--- src/rtl/controlPkg.sv ---
`default_nettype none
// ============================================================================
//  Module      : controlPkg
//  Description : Shared types and constants for the pipeline control logic.
//                Holds the scoreboard entry record used by the hazard
//                scoreboard and the architectural zero-register index (XZR).
//  Revision    : 1.0 - initial release
// ============================================================================
package controlPkg;

    // Architectural zero register: reads as zero, writes are discarded, so it
    // never creates a dependency.
    localparam int c_XZR = 31;

    // Destination field width inside a scoreboard entry. Register addresses
    // are stored zero-extended to this width so the entry type does not depend
    // on the ADDR_W parameter of the instantiating module (ADDR_W <= 16).
    localparam int c_RD_MAX_W = 16;

    typedef struct packed {
        logic                  valid;
        logic [c_RD_MAX_W-1:0] rd;
        logic                  reg_write;
        logic                  is_load;
    } sb_entry_t;

endpackage : controlPkg
`default_nettype wire

--- src/rtl/hazard_match.sv ---
`default_nettype none
// ============================================================================
//  Module      : hazard_match
//  Description : Finds the youngest in-flight producer of one source operand.
//                Entry index 0 of i_entries is pipeline entry 1 (EX).
//  Ports       : i_src           - source register address
//                i_src_used      - operand is actually read
//                i_entries       - scoreboard entries, youngest first
//                o_match_idx     - 0 = no producer, k = youngest match at k
//                o_match_is_load - the youngest matching producer is a load
//  Revision    : 1.0 - initial release
// ============================================================================
module hazard_match
    import controlPkg::*;
#(
    parameter int ADDR_W   = 5,
    parameter int DEPTH    = 3,
    parameter int ZERO_REG = c_XZR,
    parameter int SEL_W    = $clog2(DEPTH + 1)
) (
    input  logic [ADDR_W-1:0]     i_src,
    input  logic                  i_src_used,
    input  sb_entry_t [DEPTH-1:0] i_entries,
    output logic [SEL_W-1:0]      o_match_idx,
    output logic                  o_match_is_load
);

    logic w_src_live;

    always_comb begin
        w_src_live      = i_src_used && (i_src != ADDR_W'(ZERO_REG));
        o_match_idx     = '0;
        o_match_is_load = 1'b0;
        // Walk oldest to youngest so the youngest hit is the last assignment.
        for (int k = DEPTH - 1; k >= 0; k--) begin
            if (w_src_live && i_entries[k].valid && i_entries[k].reg_write &&
                (i_entries[k].rd == c_RD_MAX_W'(i_src))) begin
                o_match_idx     = SEL_W'(k + 1);
                o_match_is_load = i_entries[k].is_load;
            end
        end
    end

endmodule : hazard_match
`default_nettype wire

--- src/rtl/hazard_scoreboard.sv ---
`default_nettype none
// ============================================================================
//  Module      : hazard_scoreboard
//  Description : Data-hazard scoreboard for an in-order pipeline. Tracks the
//                destinations of the DEPTH instructions after RF, selects the
//                forwarding source per operand and raises a load-use stall.
//  Ports       : clk, reset         - clock, synchronous active-high reset
//                rf_valid           - RF stage holds a real instruction
//                rf_rn / rf_rm      - source A / B addresses (+ *_used)
//                rf_rd, rf_reg_write, rf_is_load - RF destination info
//                flush              - kill the RF instruction
//                stall              - hold IF/RF, bubble into EX
//                fwd_sel_a/b        - 0 = register file, k = entry k
//                stall_cnt          - saturating stall-cycle counter
//  Revision    : 1.0 - initial release
// ============================================================================
module hazard_scoreboard
    import controlPkg::*;
#(
    parameter int ADDR_W   = 5,
    parameter int DEPTH    = 3,
    parameter int LOAD_LAT = 1,
    parameter int ZERO_REG = c_XZR,
    parameter int CNT_W    = 16
) (
    input  logic                           clk,
    input  logic                           reset,
    input  logic                           rf_valid,
    input  logic [ADDR_W-1:0]              rf_rn,
    input  logic [ADDR_W-1:0]              rf_rm,
    input  logic                           rf_rn_used,
    input  logic                           rf_rm_used,
    input  logic [ADDR_W-1:0]              rf_rd,
    input  logic                           rf_reg_write,
    input  logic                           rf_is_load,
    input  logic                           flush,
    output logic                           stall,
    output logic [$clog2(DEPTH+1)-1:0]     fwd_sel_a,
    output logic [$clog2(DEPTH+1)-1:0]     fwd_sel_b,
    output logic [CNT_W-1:0]               stall_cnt
);

    localparam int c_SEL_W = $clog2(DEPTH + 1);
    // A latency beyond the tracked depth behaves like "every tracked entry".
    localparam int c_LAT_CLAMP = (LOAD_LAT > DEPTH) ? DEPTH : LOAD_LAT;
    localparam logic [c_SEL_W-1:0] c_LOAD_LAT = c_SEL_W'(c_LAT_CLAMP);

    sb_entry_t [DEPTH-1:0] r_sb_q;
    sb_entry_t [DEPTH-1:0] w_sb_d;
    logic [CNT_W-1:0]      r_stall_cnt_q;
    logic [CNT_W-1:0]      w_stall_cnt_d;

    logic [c_SEL_W-1:0] w_a_idx;
    logic [c_SEL_W-1:0] w_b_idx;
    logic               w_a_load;
    logic               w_b_load;
    logic               w_a_hit;
    logic               w_b_hit;
    logic               w_stall;
    logic               w_issue;
    sb_entry_t          w_new;

    hazard_match #(
        .ADDR_W   (ADDR_W),
        .DEPTH    (DEPTH),
        .ZERO_REG (ZERO_REG),
        .SEL_W    (c_SEL_W)
    ) u_match_a (
        .i_src           (rf_rn),
        .i_src_used      (rf_rn_used),
        .i_entries       (r_sb_q),
        .o_match_idx     (w_a_idx),
        .o_match_is_load (w_a_load)
    );

    hazard_match #(
        .ADDR_W   (ADDR_W),
        .DEPTH    (DEPTH),
        .ZERO_REG (ZERO_REG),
        .SEL_W    (c_SEL_W)
    ) u_match_b (
        .i_src           (rf_rm),
        .i_src_used      (rf_rm_used),
        .i_entries       (r_sb_q),
        .o_match_idx     (w_b_idx),
        .o_match_is_load (w_b_load)
    );

    // Only the youngest producer matters: a younger ALU result shadows an
    // older load, because the matcher already returns the youngest hit.
    always_comb begin
        w_a_hit = (w_a_idx != '0) && w_a_load && (w_a_idx <= c_LOAD_LAT);
        w_b_hit = (w_b_idx != '0) && w_b_load && (w_b_idx <= c_LOAD_LAT);
        w_stall = rf_valid && !flush && (w_a_hit || w_b_hit);
        w_issue = rf_valid && !w_stall && !flush;
    end

    always_comb begin
        w_new.valid     = 1'b1;
        w_new.rd        = c_RD_MAX_W'(rf_rd);
        w_new.reg_write = rf_reg_write;
        w_new.is_load   = rf_is_load;

        w_sb_d    = r_sb_q;
        w_sb_d[0] = w_issue ? w_new : '0;
        for (int k = 1; k < DEPTH; k++) begin
            w_sb_d[k] = r_sb_q[k-1];
        end

        w_stall_cnt_d = r_stall_cnt_q;
        if (w_stall && (r_stall_cnt_q != '1)) begin
            w_stall_cnt_d = r_stall_cnt_q + CNT_W'(1);
        end
    end

    always_ff @(posedge clk) begin
        if (reset) begin
            r_sb_q        <= '0;
            r_stall_cnt_q <= '0;
        end else begin
            r_sb_q        <= w_sb_d;
            r_stall_cnt_q <= w_stall_cnt_d;
        end
    end

    assign stall     = w_stall;
    assign fwd_sel_a = rf_valid ? w_a_idx : '0;
    assign fwd_sel_b = rf_valid ? w_b_idx : '0;
    assign stall_cnt = r_stall_cnt_q;

endmodule : hazard_scoreboard
`default_nettype wire

--- config.mk ---
export PLATFORM = ihp-sg13g2
export DESIGN_NAME = hazard_scoreboard
export DESIGN_NICKNAME = d
export VERILOG_FILES = /design/src/rtl/controlPkg.sv /design/src/rtl/hazard_match.sv /design/src/rtl/hazard_scoreboard.sv
export SDC_FILE = /design/constraint.sdc
export NUM_CORES = 1
export LEC_CHECK = 0
export CAP_MARGIN = 15
export CORE_MARGIN = 25
export CORE_UTILIZATION = 63
export CTS_CLUSTER_SIZE = 4
export DETAILED_ROUTE_END_ITERATION = 12
export DONT_BUFFER_PORTS = 1
export HOLD_SLACK_MARGIN = 0.02
export PLACE_DENSITY = 0.8
export SLEW_MARGIN = 40
export SYNTH_ARGS = -nofsm -noshare
export SYNTH_HDL_FRONTEND = slang
export SYNTH_HIERARCHICAL = 1
export SYNTH_SLANG_ARGS = --single-unit
--- constraint.sdc ---
create_clock -name clk -period 2 [get_ports clk]
set_input_delay 0.1 -clock clk [delete_from_list [all_inputs] [get_ports clk]]
set_output_delay 0.1 -clock clk [all_outputs]
set_load 0.02 [all_outputs]
# After elaboration in Yosys (flattened, before gate mapping)
# Index checks and enable logic that the tools add are counted.
# Widths: inputs -> output; s select.
[classes]
n_eq_ne = 9
n_mux = 15
reduce_logical = 35
n_lt_le_gt_ge = 2
n_addsub = 1
n_bitwise = 1
[op_table]
columns = ["cell", "n"]
rows = [
  ["$eq 16x5->1", 6],
  ["$logic_and 1x1->1", 29],
  ["$mux 19", 1],
  ["$add 16x1->16 const B", 1],
  ["$mux 2", 8],
  ["$ne 16x16->1 const B", 1],
  ["$ne 5x5->1 const B", 2],
  ["$mux 1", 6],
  ["$le 2x1->1 const B", 2],
  ["$reduce_bool 2->1", 2],
  ["$logic_not 1->1", 2],
  ["$reduce_or 2->1", 1],
  ["$logic_or 1x1->1", 1],
  ["$not 1->1", 1],
]
[totals]
input_bits = 23
word_cells = 77
ff_bits = 73
out_inout_bits = 21

# Depth between registers and ports, before layout
# Gate-level depths: netlist of run 1.
[depth]
ltp_word = 18
mapped_depth = 13
mapped_depth_nobuf = 12

# By module
# The synthesis of run 1 kept the hierarchy.
[modules_own_cells]
columns = ["module", "area_each_um2", "instances", "seq_area_each_um2", "cells_per_inst"]
rows = [
  ["hazard_scoreboard", 3028.2, 1, 1959.6, 152],
  ["hazard_match", 640.5, 2, 0.0, 54],
]

# Worst setup path after synthesis of run 1
# No wires, ideal clock.
[synth_path]
path_type = "register -> register"
start = "register r_sb_q[42] in the netlist's numbering"
end = "register r_stall_cnt_q[12], in the netlist stall_cnt[12]"
period_less_slack_ns = 1.874
required_time_ns = 1.876
path_buffers = 1
setup_ns = 0.124
path_stages_with_launch = 14
setup_slack_ns = 0.126
t_arrival_ns = 1.749
path_cell_list = "dfrbpq_1 > xnor2_1 > nand4_1 > nor4_2 > and4_1 > a221oi_1 > a21oi_1 > nand3b_1 > a21o_1 > buf_1 > inv_1 > nand4_1 > mux2_1 > nor2b_1"
[synth_via]
word_cells_on_any_way = 27
classes_between = "order compare: 2; eq/ne: 2; mux: 12; reduce/logical: 11"
[synth_lines]
columns = ["item", "line_no", "text"]
rows = [
  ["start, declared", "hazard_scoreboard.sv:48", "sb_entry_t [DEPTH-1:0] r_sb_q;"],
  ["start signal, assigned", "hazard_scoreboard.sv:121", "r_sb_q <= w_sb_d;"],
  ["$eq 16x5->1", "hazard_match.sv:37", "(i_entries[k].rd == c_RD_MAX_W'(i_src))) begin"],
  ["$logic_and 1x1->1", "hazard_match.sv:36", "if (w_src_live && i_entries[k].valid && i_entries[k].reg_write &&"],
  ["$mux 1 (3 in a row)", "hazard_match.sv:36", ""],
  ["via w_a_load", "hazard_scoreboard.sv:55", "logic w_a_load;"],
  ["$logic_and 1x1->1 (2 in a row)", "hazard_scoreboard.sv:92", "w_a_hit = (w_a_idx != '0) && w_a_load && (w_a_idx <= c_LOAD_LAT);"],
  ["$logic_or 1x1->1", "hazard_scoreboard.sv:94", "w_stall = rf_valid && !flush && (w_a_hit || w_b_hit);"],
  ["$logic_and 1x1->1", "hazard_scoreboard.sv:94", ""],
  ["via stall", "hazard_scoreboard.sv:37", "output logic stall,"],
  ["$logic_and 1x1->1", "hazard_scoreboard.sv:111", "if (w_stall && (r_stall_cnt_q != '1)) begin"],
  ["end signal, assigned", "hazard_scoreboard.sv:122", "r_stall_cnt_q <= w_stall_cnt_d;"],
  ["end, declared", "hazard_scoreboard.sv:50", "logic [CNT_W-1:0] r_stall_cnt_q;"],
]
# The timed path passes the listed nets, and every way through them passes these cells.
# A chain may end at the register's enable or synchronous reset.

# Worst setup path in the final report of run 1
[layout_path]
start = "register r_sb_q[39] in the netlist's numbering"
end = "register r_stall_cnt_q[3], in the netlist stall_cnt[3]"
[layout_via]
word_cells_on_any_way = 27
classes_between = "order compare: 2; mux: 12; reduce/logical: 13"
[layout_lines]
columns = ["item", "line_no", "text"]
rows = [
  ["$logic_and 1x1->1 (2 in a row)", "hazard_match.sv:36", ""],
  ["$mux 1 (3 in a row)", "hazard_match.sv:36", ""],
  ["via w_b_load", "hazard_scoreboard.sv:56", "logic w_b_load;"],
  ["$logic_and 1x1->1 (2 in a row)", "hazard_scoreboard.sv:93", "w_b_hit = (w_b_idx != '0) && w_b_load && (w_b_idx <= c_LOAD_LAT);"],
  ["$logic_or 1x1->1", "hazard_scoreboard.sv:94", ""],
  ["$logic_and 1x1->1", "hazard_scoreboard.sv:94", ""],
  ["$logic_and 1x1->1", "hazard_scoreboard.sv:111", ""],
]
# The timed path passes the listed nets, and every way through them passes these cells.

==> metrics.md, run 1 <==
| Metric | Value |
|---|---|
| Critical Path End | stall_cnt[3] |
| Share of layout cells above drive strength 1 | 0.0990 |
| # diodes | 0 |
| Area of the multi-input gates | 2280 um^2 |
| Final Slew Violations | 0 |
| Non-filler instance count after layout | 394 |
| CTS Sinks | 40 |
| DR iter-0 viols | 141 |
| Mapped cell area | 4310 um^2 |
| PnR Total Power | 1.52 mW |
| ANT nets after route | 0 |
| RR Startpoint | r_sb_q[39] |
| Die area | 17,600 um^2 |
| Fin. Hold Viols | 0 |
| Fin crit period | 1960 ps |
| Mapped Cells | 260 |
| RR Endpoint | stall_cnt[3] |
| R2R depth | 12 |
| Setup CP Type | reg2reg |
| Fillers | 256 |
| Critical Path Fanout Max | 7 |
| Die H | 133 um |
| Setup WS post-layout | 41.9 ps |
| R2R Setup Slk | 40 ps |
| Status | finished, final reports clean |
| CP Data Arrival Time | 2060 ps |
| Slew margin rel. | 0.808 |
| PortBufs | 0 |
| Floorplan row count | 21 |
| Crit end category | flop |
| Dominant synthesized flop cell | dfrbpq_1 |
| Clk_skew | 6.05 ps |
| Hold/Removal Path Class | in2reg |
| Number of remaining DRC errors | 0 |
| RSZ-0062 raised after global routing | true |
| Worst-Margin Slew | 482 ps |
| PwrDens | 276 nW/um^2 |
| Count leader, synth | dfrbpq_1 |
| First-pass GRT wire length | 13,000 um |
| Maximum vdd drop | 0.00338 V |
| Synth cell types | 32 |
| Setup TNS | 0 ps |
| Worst setup startpoint | r_sb_q[39] |
| Final setup vio count | 0 |
| Vias per cell | 5.04 |
| Switching power | 0.223 mW |
| Placed Cells | 363 |
| DP Worst Slack | 72.6 ps |
| Comb pwr share | 0.054 |
| Vias in the first global route | 1,918 |
| DR vias | 1,985 |
| Routability-driven placement congestion ratio | 0.521 |
| Tapcells | 0 |
| Internal Pwr Total | 1.29 mW |
| Clk root buf | buf_4 |
| Core area | 6520 um^2 |
| Synth area leader | dfrbpq_1 |
| Maximum clock frequency | 511 MHz |
| Switching share of power | 0.147 |
| Reg clk slew, reported paths | 40 ps |
| WL Metal2 | 4910 um |
| Starting Density | 0.661 |
| Seq/Total Area, Yosys | 0.455 |
| Synthesized area per cell | 16.6 um^2 |
| Post-synth top area share | 0.455 |
| WP data required | 2100 ps |
| DR WL Metal4 | 399 um |
| Commonest cells in the synthesized netlist | dfrbpq_1, xnor2_1, nor2b_1 |
| TritonCTS Buffers | 9 |
| Type of origin of the critical path | flop |
| Routed wire per std cell | 22.0 um |
| Power share of the clock group | 0.223 |
| Register area | 1960 um^2 |
| Fin nets | 419 |
| GRT overflow | 0 |
| Max-cap check violation count | 0 |
| YS warnings | 5 |
| GRT Total Usage | 0.0677 |
| Detailed Place HPWL | 6500 um |
| Largest net degree at the start of global routing | 33 |
| Pins over their fanout limit | 0 |
| First drt pass iteration count | 4 |
| Max Buffers Root-to-Sink | 2 |
| Initial antenna violation count | 0 |
| Area Overhead vs Synth | 27.6% |
| Reg power frac | 0.723 |
| Number of synthesized register bits | 40 |
| WL final | 8670 um |
| Die extent in x | 133 um |
| Static leakage | 89.5 nW |
| Post-route clock period utilization | 0.979 |
| Num ports | 44 |
| Largest cells by area after synthesis | dfrbpq_1, xnor2_1, nor2b_1 |
| H-tree levels | 3 |
| Clock Latency Late Sink | 230 ps |
| CTS tree | built |
| Metal3 WL | 3360 um |
[worst min-delay path by stage]
stage,startpoint,to,slack (ps),cells past startpoint
floorplan,rf_is_load,r_sb_q[0],190,1
global placement,reset,stall_cnt[2],170,1
detailed placement,reset,stall_cnt[5],170,1
CTS,reset,r_sb_q[18],80,2
global route,reset,r_sb_q[18],80,2
finish,reset,r_sb_q[18],80,2
[kinds of logic (layout without fill, tap and decap cells)]
| kind of cell | after synthesis | in the layout | synth area share |
|---|---|---|---|
| other | 2 | 106 | 0.00337 |
| multiplexers | 1 | 1 | 0.00421 |
| flip-flops | 40 | 40 | 0.455 |
| AO/OA/AOI/OAI | 23 | 23 | 0.0564 |
| XOR/XNOR | 36 | 36 | 0.121 |
| AND/OR/NAND/NOR | 142 | 142 | 0.336 |
| buffers and inverters | 16 | 46 | 0.0244 |
[registers in the layout, summed over array words and instances (netlist names)]
signal     cells
r_sb_q        24
stall_cnt     16
[repair_timing]
item | 4_1_cts | 5_1_grt
endpoints found under the hold margin | 39 | 0
hold buffers | 8 | 0
setup buffers | 0 | 8
endpoints found under the setup margin | 0 | 17
resized for setup | 0 | 15
[worst max-delay path, stage by stage, from the launching register on]
cell,delay [ps]
dfrbpq_1,190
nor2b_2,110
nand4_1,150
nor4_2,200
and4_1,170
a221oi_1,90
a21oi_1,100
nand3b_1,140
a21o_2,220
a21o_2,190
buf_1,90
o21ai_1,100
a21oi_1,80
[power groups by stage]
stage                     Sequential, mW  Combinational [mW]  Clock (mW)
after floorplan                     1.11              0.0569           0
after global placement              1.11              0.0558           0
after detailed placement            1.11              0.0574           0
after CTS                           1.09              0.0726       0.345
after global routing                1.09              0.0930       0.375
final                               1.10              0.0814       0.338
[routing by layer]
metal	vias to the layer above	part of all wire	track usage
Metal1	1102	-	-
Metal2	810	0.57	0.182
Metal3	73	0.39	0.0948
Metal4	0	0.046	0.00444
Metal5	-	0	0
[per-stage QoR]
stage | util | cell area (um^2) | hold slack (ps)
global placement | 0.775 | 5050 | 167
floorplan | - | 5060 | 187
detailed placement | 0.775 | 5050 | 167
CTS | 0.815 | 5310 | 80.5
finish | 0.844 | 5500 | 81.7
global route | 0.844 | 5500 | 79.1
[layout by cell type, fill, tap and decap left out, types with 2 or more instances in the layout]
cell            n
nand3_1         6
buf_1          15
tiehi          40
nand4_1        13
and2_1         16
nand2_2         2
buf_8           2
a21oi_1        12
nand3b_1        3
dfrbpq_1       39
dlygate4sd3_1   8
or3_1           2
tielo          66
nand2_1        10
nor4_2          9
buf_2           2
a21o_2          2
a21oi_2         2
buf_4           9
xnor2_1        30
xor2_1          6
inv_1           9
nor2_2          3
nand2b_1       13
nor2_1         15
or2_2           2
nor3_1          8
a221oi_1        3
and4_1          7
o21ai_1         4
nor4_1          9
nor2b_1        20
[layout make-up]
class / instances / share of cell area
multi-input cells: 202 / 0.414
flip-flops and latches: 40 / 0.357
tie cells: 106 / 0.140
repair buffers: 27 / 0.0554
clock buffers: 9 / 0.0238
inverters: 10 / 0.0102
No activity file was read; power rests on OpenSTA's default activity.
==> run 2: changes to the inputs <==
--- a/config.mk
+++ b/config.mk
@@ -8,11 +8,13 @@
 export CAP_MARGIN = 15
 export CORE_MARGIN = 25
 export CORE_UTILIZATION = 63
+export CTS_BUF_LIST = sg13g2_buf_16
 export CTS_CLUSTER_SIZE = 4
 export DETAILED_ROUTE_END_ITERATION = 12
 export DONT_BUFFER_PORTS = 1
 export HOLD_SLACK_MARGIN = 0.02
 export PLACE_DENSITY = 0.8
+export REMOVE_ABC_BUFFERS = 1
 export SLEW_MARGIN = 40
 export SYNTH_ARGS = -nofsm -noshare
 export SYNTH_HDL_FRONTEND = slang
==> metrics.md, run 2 (synthesis gave the netlist of run 1 again) <==
| Metric | Value |
|---|---|
| Fin crit period | 2080 ps (+117 ps) |
| Initial antenna violation count | 0 (unchanged) |
| Switching share of power | 0.151 (+0.00412) |
| Number of remaining DRC errors | 0 (unchanged) |
| CP Data Arrival Time | 2110 ps (+50 ps) |
| Fin. Hold Viols | 0 (unchanged) |
| RR Startpoint | r_sb_q[18] |
| Max-cap check violation count | 0 (unchanged) |
| Status | complete, but fails checks |
| H-tree levels | 3 (unchanged) |
| Final instance area | 5820 um^2 (+5.7%) |
| Hold/Removal Path Class | in2reg |
| Maximum vdd drop | 0.00341 V (+0.93%) |
| CTS tree | built |
| Placed Cells | 362 (-0.28%) |
| Setup WS post-layout | -75.3 ps (-117 ps) |
| Setup TNS | -411 ps (-411 ps) |
| Power share of the clock group | 0.435 (+0.212) |
| TritonCTS Buffers | 9 (unchanged) |
| Reg with most FFs | r_sb_q |
| Post-route clock period utilization | 1.04 (+0.0586) |
| Crit end category | flop |
| Critical Path Fanout Max | 7 (unchanged) |
| Area of the multi-input gates | 2270 um^2 (-0.24%) |
| Worst-Margin Slew | 357 ps (-125 ps) |
| Clk_skew | 1.63 ps (-4.42 ps) |
| Failing checks | negative setup slack |
| Final setup vio count | 12 (+12) |
| Largest register FFs | 24 (unchanged) |
| Area Overhead vs Synth | 34.9% |
| Starting Density | 0.661 (unchanged) |
| Final Slew Violations | 0 (unchanged) |
| Die H | 133 um (unchanged) |
| Share of layout cells above drive strength 1 | 0.101 (+0.00177) |
| R2R depth | 13 (+1) |
| Fin nets | 422 (+0.72%) |
| Switching power | 0.318 mW (+43%) |
| # diodes | 0 (unchanged) |
| Maximum clock frequency | 482 MHz (-5.6%) |
| Internal Pwr Total | 1.79 mW (+38%) |
| Die extent in x | 133 um (unchanged) |
| RSZ-0062 raised after global routing | true |
| Worst setup startpoint | r_sb_q[18] |
| Slew margin rel. | 0.858 (+0.0497) |
| DP Area | 5040 um^2 (-0.14%) |
| First drt pass iteration count | 5 (+1) |
| WP data required | 2030 ps (-70 ps) |
| Routed wire per std cell | 26.9 um (+22%) |
| Static leakage | 89.6 nW (+0.16%) |
| Routability-driven placement congestion ratio | 0.491 (-5.8%) |
| Die area | 17,600 um^2 (unchanged) |
| Type of origin of the critical path | flop |
| Commonest non-fill, non-tap cells in the layout | tielo, tiehi, dfrbpq_1 |
| Floorplan row count | 21 (unchanged) |
| Non-filler instance count after layout | 397 (+0.76%) |
| Reg power frac | 0.523 (-0.200) |
| Num ports | 44 (unchanged) |
| Comb pwr share | 0.041 (-0.013) |
| Tapcells | 0 (unchanged) |
| Clock Latency Late Sink | 160 ps (-70 ps) |
| Pins over their fanout limit | 0 (unchanged) |
| CTS Sinks | 40 (unchanged) |
| RR Endpoint | stall_cnt[12] |
| GRT overflow | 0 (unchanged) |
| Largest net degree at the start of global routing | 28 (-15%) |
| Vias in the first global route | 2,219 (+16%) |
| Fin util | 0.893 (+0.0485) |
| Detailed Place HPWL | 6110 um (-6.0%) |
| PortBufs | 0 (unchanged) |
| DR vias | 2,349 (+18%) |
| Fillers | 182 (-29%) |
| GRT Total Usage | 0.0813 (+0.0136) |
| First-pass GRT wire length | 15,500 um (+19%) |
| Core area | 6520 um^2 (unchanged) |
| Reg clk slew, reported paths | 20 ps (-20 ps) |
| ANT nets after route | 0 (unchanged) |
| DP Worst Slack | 54.7 ps (-17.9 ps) |
| Critical Path End | stall_cnt[12] |
| Setup CP Type | reg2reg |
| R2R Setup Slk | -80 ps (-120 ps) |
| DR iter-0 viols | 271 (+92%) |
| Clk root buf | buf_16 |
| Register area | 1960 um^2 (about the same) |
| Vias per cell | 5.92 (+17%) |
| Most common cell after layout, fill and taps aside | tielo |
| WL final | 10,700 um (+23%) |
| Max Buffers Root-to-Sink | 2 (unchanged) |
| PwrDens | 362 nW/um^2 (+31%) |
-- run 2: critical path, cell delays in order (launching register included) --
cell and delay, ps:
dfrbpq_2 180, buf_1 80, nand2b_1 70, nor4_1 140, nand4_1 160, nor4_2 250, a221oi_1 80, a21oi_1 100
nand3b_1 150, a21o_2 210, inv_1 110, nand4_1 150, mux2_1 170, nor2b_1 90
-- run 2: what timing repair did --
action	4_1_cts	5_1_grt
hold buffers	11	1
endpoints found under the setup margin	5	17
pin swaps	2	10
endpoints found under the hold margin	37	1
resized for setup	3	12
setup buffers	0	10
-- run 2: power groups by stage --
stage | Combinational [mW] | Sequential [mW] | Clock [mW]
detailed placement | 0.0575 | 1.11 | 0
floorplan | 0.0520 | 1.11 | 0
global placement | 0.0565 | 1.11 | 0
global route | 0.0968 | 1.10 | 0.954
CTS | 0.0714 | 1.10 | 0.920
finish | 0.0866 | 1.10 | 0.916
-- run 2: area by class of cell --
cell class                 instances  share of cell area
multi-input combinational        202               0.391
sequential                        40               0.338
tie                              106               0.132
clock buffer                       9              0.0702
timing repair buffer              30              0.0599
inverter                          10             0.00936
-- run 2: how the worst min path moves through the flow --
stage / slack, ps / startpoint / end / cells after the start
after global routing: 20 / rf_rd[0] / r_sb_q[2] / 1
after CTS: 20 / rf_rd[0] / r_sb_q[2] / 1
after floorplan: 150 / reset / stall_cnt[15] / 1
after detailed placement: 170 / reset / stall_cnt[1] / 1
after global placement: 170 / reset / stall_cnt[2] / 1
final: 30 / rf_rd[0] / r_sb_q[2] / 1
-- run 2: metrics by stage --
stage                     hold WS, ps  power [mW]
after floorplan                   153        1.16
after global placement            168        1.16
after detailed placement          171        1.17
after CTS                        20.1        2.09
after global routing             21.6        2.15
final                            30.4        2.10
-- run 2: routing by layer --
metal   routed length (um)  GRT usage  part of all wire  vias to the layer above
Metal5                   7          0           0.00066                        -
Metal4                 938   0.000783             0.088                        3
Metal3                3940      0.110              0.37                      157
Metal2                5800      0.228              0.54                     1081
Metal1                   -          -                 -                     1108
==> run 3: changes to the inputs <==
--- a/config.mk
+++ b/config.mk
@@ -5,9 +5,11 @@
 export SDC_FILE = /design/constraint.sdc
 export NUM_CORES = 1
 export LEC_CHECK = 0
+export ABC_AREA = 1
 export CAP_MARGIN = 15
+export CORE_ASPECT_RATIO = 2
 export CORE_MARGIN = 25
-export CORE_UTILIZATION = 63
+export CORE_UTILIZATION = 64
 export CTS_BUF_LIST = sg13g2_buf_16
 export CTS_CLUSTER_SIZE = 4
 export DETAILED_ROUTE_END_ITERATION = 12
==> metrics.md, run 3 <==
| Metric | Value |
|---|---|
| TritonCTS Buffers | 9 (unchanged) |
| Maximum clock frequency | 551 MHz (+14%) |
| Crit end category | flop |
| Multiplexer share of the synthesized area | 0 (-0.00421) |
| Seq/Total Area, Yosys | 0.391 (-0.0639) |
| Type of origin of the critical path | flop |
| RR Endpoint | stall_cnt[12] |
| Max Buffers Root-to-Sink | 2 (unchanged) |
| Dominant synthesized flop cell | dfrbpq_1 |
| Routed wire per std cell | 18.9 um (-30%) |
| Num ports | 44 (unchanged) |
| Slew margin rel. | 0.905 (+0.0471) |
| Mapped Cells | 405 (+56%) |
| Synth area leader | dfrbpq_1 |
| Reg with most FFs | r_sb_q |
| CTS Sinks | 40 (unchanged) |
| R2R depth | 17 (+4) |
| Number of synthesized register bits | 40 (unchanged) |
| PwrDens | 333 nW/um^2 (-8.0%) |
| First drt pass iteration count | 5 (unchanged) |
| Commonest cells in the synthesized netlist | nand2_1, nor2_1, dfrbpq_1 |
| Starting Density | 0.669 (+0.00796) |
| Fin crit period | 1810 ps (-261 ps) |
| Clk_skew | 3.28 ps (+1.65 ps) |
| Post-synthesis xor/xnor area fraction | 0.0376 (-0.0836) |
| GRT Total Usage | 0.0747 (-0.00665) |
| Largest cells by area after synthesis | dfrbpq_1, nand2_1, nor2_1 |
| Pins over their fanout limit | 0 (unchanged) |
| Clk root buf | buf_16 |
| Critical Path Fanout Max | 7 (unchanged) |
| PortBufs | 0 (unchanged) |
| Setup TNS | 0 ps (+411 ps) |
| Setup CP Type | reg2reg |
| DP Area | 5790 um^2 (+15%) |
| Switching share of power | 0.151 (about the same) |
| Die extent in x | 113 um (-15%) |
| CTS tree | built |
| Vias per cell | 4.86 (-18%) |
| Reg power frac | 0.522 (about the same) |
| DR vias | 2,602 (+11%) |
| Die area | 19,700 um^2 (+12%) |
| Die H | 175 um (+32%) |
| Most common cell after layout, fill and taps aside | nand2_1 |
| Static leakage | 105 nW (+17%) |
| Fin. Hold Viols | 0 (unchanged) |
| CP Data Arrival Time | 1830 ps (-280 ps) |
| Reg clk slew, reported paths | 20 ps (about the same) |
| Mapped cell area | 5010 um^2 (+16%) |
| Vias in the first global route | 2,405 (+8.4%) |
| # diodes | 0 (unchanged) |
| Clock Latency Late Sink | 160 ps (about the same) |
| Hold_sp | rf_rd[0] |
| Detailed Place HPWL | 8050 um (+32%) |
| Share of layout cells above drive strength 1 | 0.103 (+0.00205) |
| GRT overflow | 0 (unchanged) |
| Status | finished, final reports clean |
| Final instance area | 6340 um^2 (+9.0%) |
| Maximum vdd drop | 0.00637 V (+87%) |
| RR Startpoint | r_sb_q[21] |
| Hold Crit Depth | 1 (unchanged) |
| H-tree levels | 3 (unchanged) |
| First-pass GRT wire length | 15,800 um (+1.6%) |
| Setup WS post-layout | 185 ps (+261 ps) |
| YS warnings | 5 (unchanged) |
| RSZ-0062 raised after global routing | false |
| Comb pwr share | 0.048 (+0.007) |
| Floorplan row count | 32 (+52%) |
| Hold/Removal Path Class | in2reg |
| Hold Path Sink | r_sb_q[2] |
| Worst setup startpoint | r_sb_q[21] |
| Switching power | 0.319 mW (+0.20%) |
| Final Slew Violations | 0 (unchanged) |
| Max-cap check violation count | 0 (unchanged) |
| Final setup vio count | 0 (-12) |
| Synth cell types | 28 (-13%) |
| Fin nets | 560 (+33%) |
| Power share of the clock group | 0.430 (-0.005) |
| Core area | 7490 um^2 (+15%) |
| Simple-gate share of the synthesized area | 0.425 (+0.0893) |
| Routability-driven placement congestion ratio | 0.526 (+7.2%) |
| WL final | 10,100 um (-5.4%) |
| DP Worst Slack | 185 ps (+131 ps) |
| DR iter-0 viols | 212 (-22%) |
| Hold_ws | 34.1 ps (+3.75 ps) |
| Internal Pwr Total | 1.79 mW (+0.26%) |
| Largest register FFs | 24 (unchanged) |
| Post-route clock period utilization | 0.907 (-0.130) |
| Commonest non-fill, non-tap cells in the layout | nand2_1, tielo, nor2_1 |
| Largest net degree at the start of global routing | 24 (-14%) |
| Largest family of logic cells by synthesized area | simple AND/OR/NAND/NOR gates |
| Tapcells | 0 (unchanged) |
| Worst-Margin Slew | 239 ps (-118 ps) |
| Synthesized area per cell | 12.4 um^2 (-25%) |
| Post-synth top area share | 0.391 (-0.0639) |
| R2R Setup Slk | 190 ps (+260 ps) |
| Number of remaining DRC errors | 0 (unchanged) |
| Compound-gate portion of the synthesized area | 0.0590 (+0.00256) |
| ANT nets after route | 0 (unchanged) |
| WP data required | 2020 ps (about the same) |
| Count leader, synth | nand2_1 |
| Initial antenna violation count | 0 (unchanged) |
| Area Overhead vs Synth | 26.4% |
## run 3: changes by cell type in the layout (fill, tap and decap cells not counted), sizes merged, moves of 5 or more
| cell | delta |
|---|---|
| xnor2 | -25 |
| nor2b | +17 |
| nor4 | -18 |
| a21oi | +5 |
| and2 | -13 |
| nor2 | +49 |
| nand3 | +16 |
| dlygate4sd3 | -5 |
| and4 | -8 |
| nand4 | -12 |
| nand2 | +90 |
| o21ai | +6 |
| inv | +47 |
## run 3: repair_timing
action	in CTS	in global routing
endpoints found under the hold margin	27	2
hold buffers	5	2
setup endpoints to repair	0	5
setup buffers	0	0
resized for setup	0	1
## run 3: how the worst max path moves through the flow
| stage | to | slack [ps] | cells past startpoint |
|---|---|---|---|
| 6_report | stall_cnt[12] | 190 | 17 |
| 5_1_grt | stall_cnt[14] | 10 | 17 |
| 4_1_cts | stall_cnt[12] | 130 | 17 |
| 3_5_place_dp | stall_cnt[12] | 190 | 14 |
| 3_3_place_gp | stall_cnt[11] | 240 | 14 |
| 2_1_floorplan | stall_cnt[10] | 230 | 10 |
## run 3: kinds of logic (layout without fill, tap and decap cells)
family / count (synthesis) / count (layout)
AOI/OAI and AO/OA: 31 / 31
xor gates and xnor gates: 13 / 13
buffers and inverters: 63 / 89
DFF: 40 / 40
other: 2 / 106
and+or+nand+nor: 256 / 256
## run 3: per-layer routing
metal,global-route usage,routed length (um)
Metal4,0.00499,756
Metal2,0.223,6120
Metal5,0,15
Metal3,0.0861,3220
## run 3: cell type report
class                   count  area [um^2]
flip-flops and latches     40         1960
multi-input cells         300         2620
fillers                   316         1150
tie cells                 106          769
repair buffers             23          230
clock buffers               9          408
inverters                  57          350
## run 3: power by group through the flow
| stage | Combinational (mW) | Clock, mW | Sequential, mW |
|---|---|---|---|
| after global placement | 0.0776 | 0 | 1.11 |
| after CTS | 0.0901 | 0.916 | 1.10 |
| after global routing | 0.115 | 0.947 | 1.10 |
| after detailed placement | 0.0793 | 0 | 1.11 |
| final | 0.101 | 0.907 | 1.10 |
| after floorplan | 0.0710 | 0 | 1.11 |
## run 3: per-stage QoR
stage               utilization  total power, mW  cells
floorplan                     -             1.18    503
global placement          0.773             1.19    516
detailed placement        0.773             1.19    516
CTS                       0.838             2.11    530
global route              0.846             2.16    535
finish                    0.846             2.11    535
## run 3: critical path: stages (launching register included)
cell and delay (ps):
dfrbpq_1 220, inv_1 50, nand2_1 40, nand2_1 50, nor2_1 60, nand2_1 90, nor2b_2 90, nand2_2 70
nor2b_1 90, nor2b_2 60, a21oi_2 60, nand3b_1 90, o21ai_1 70, nand2_2 110, inv_2 130, buf_1 170
nand3_1 110, a21oi_1 110
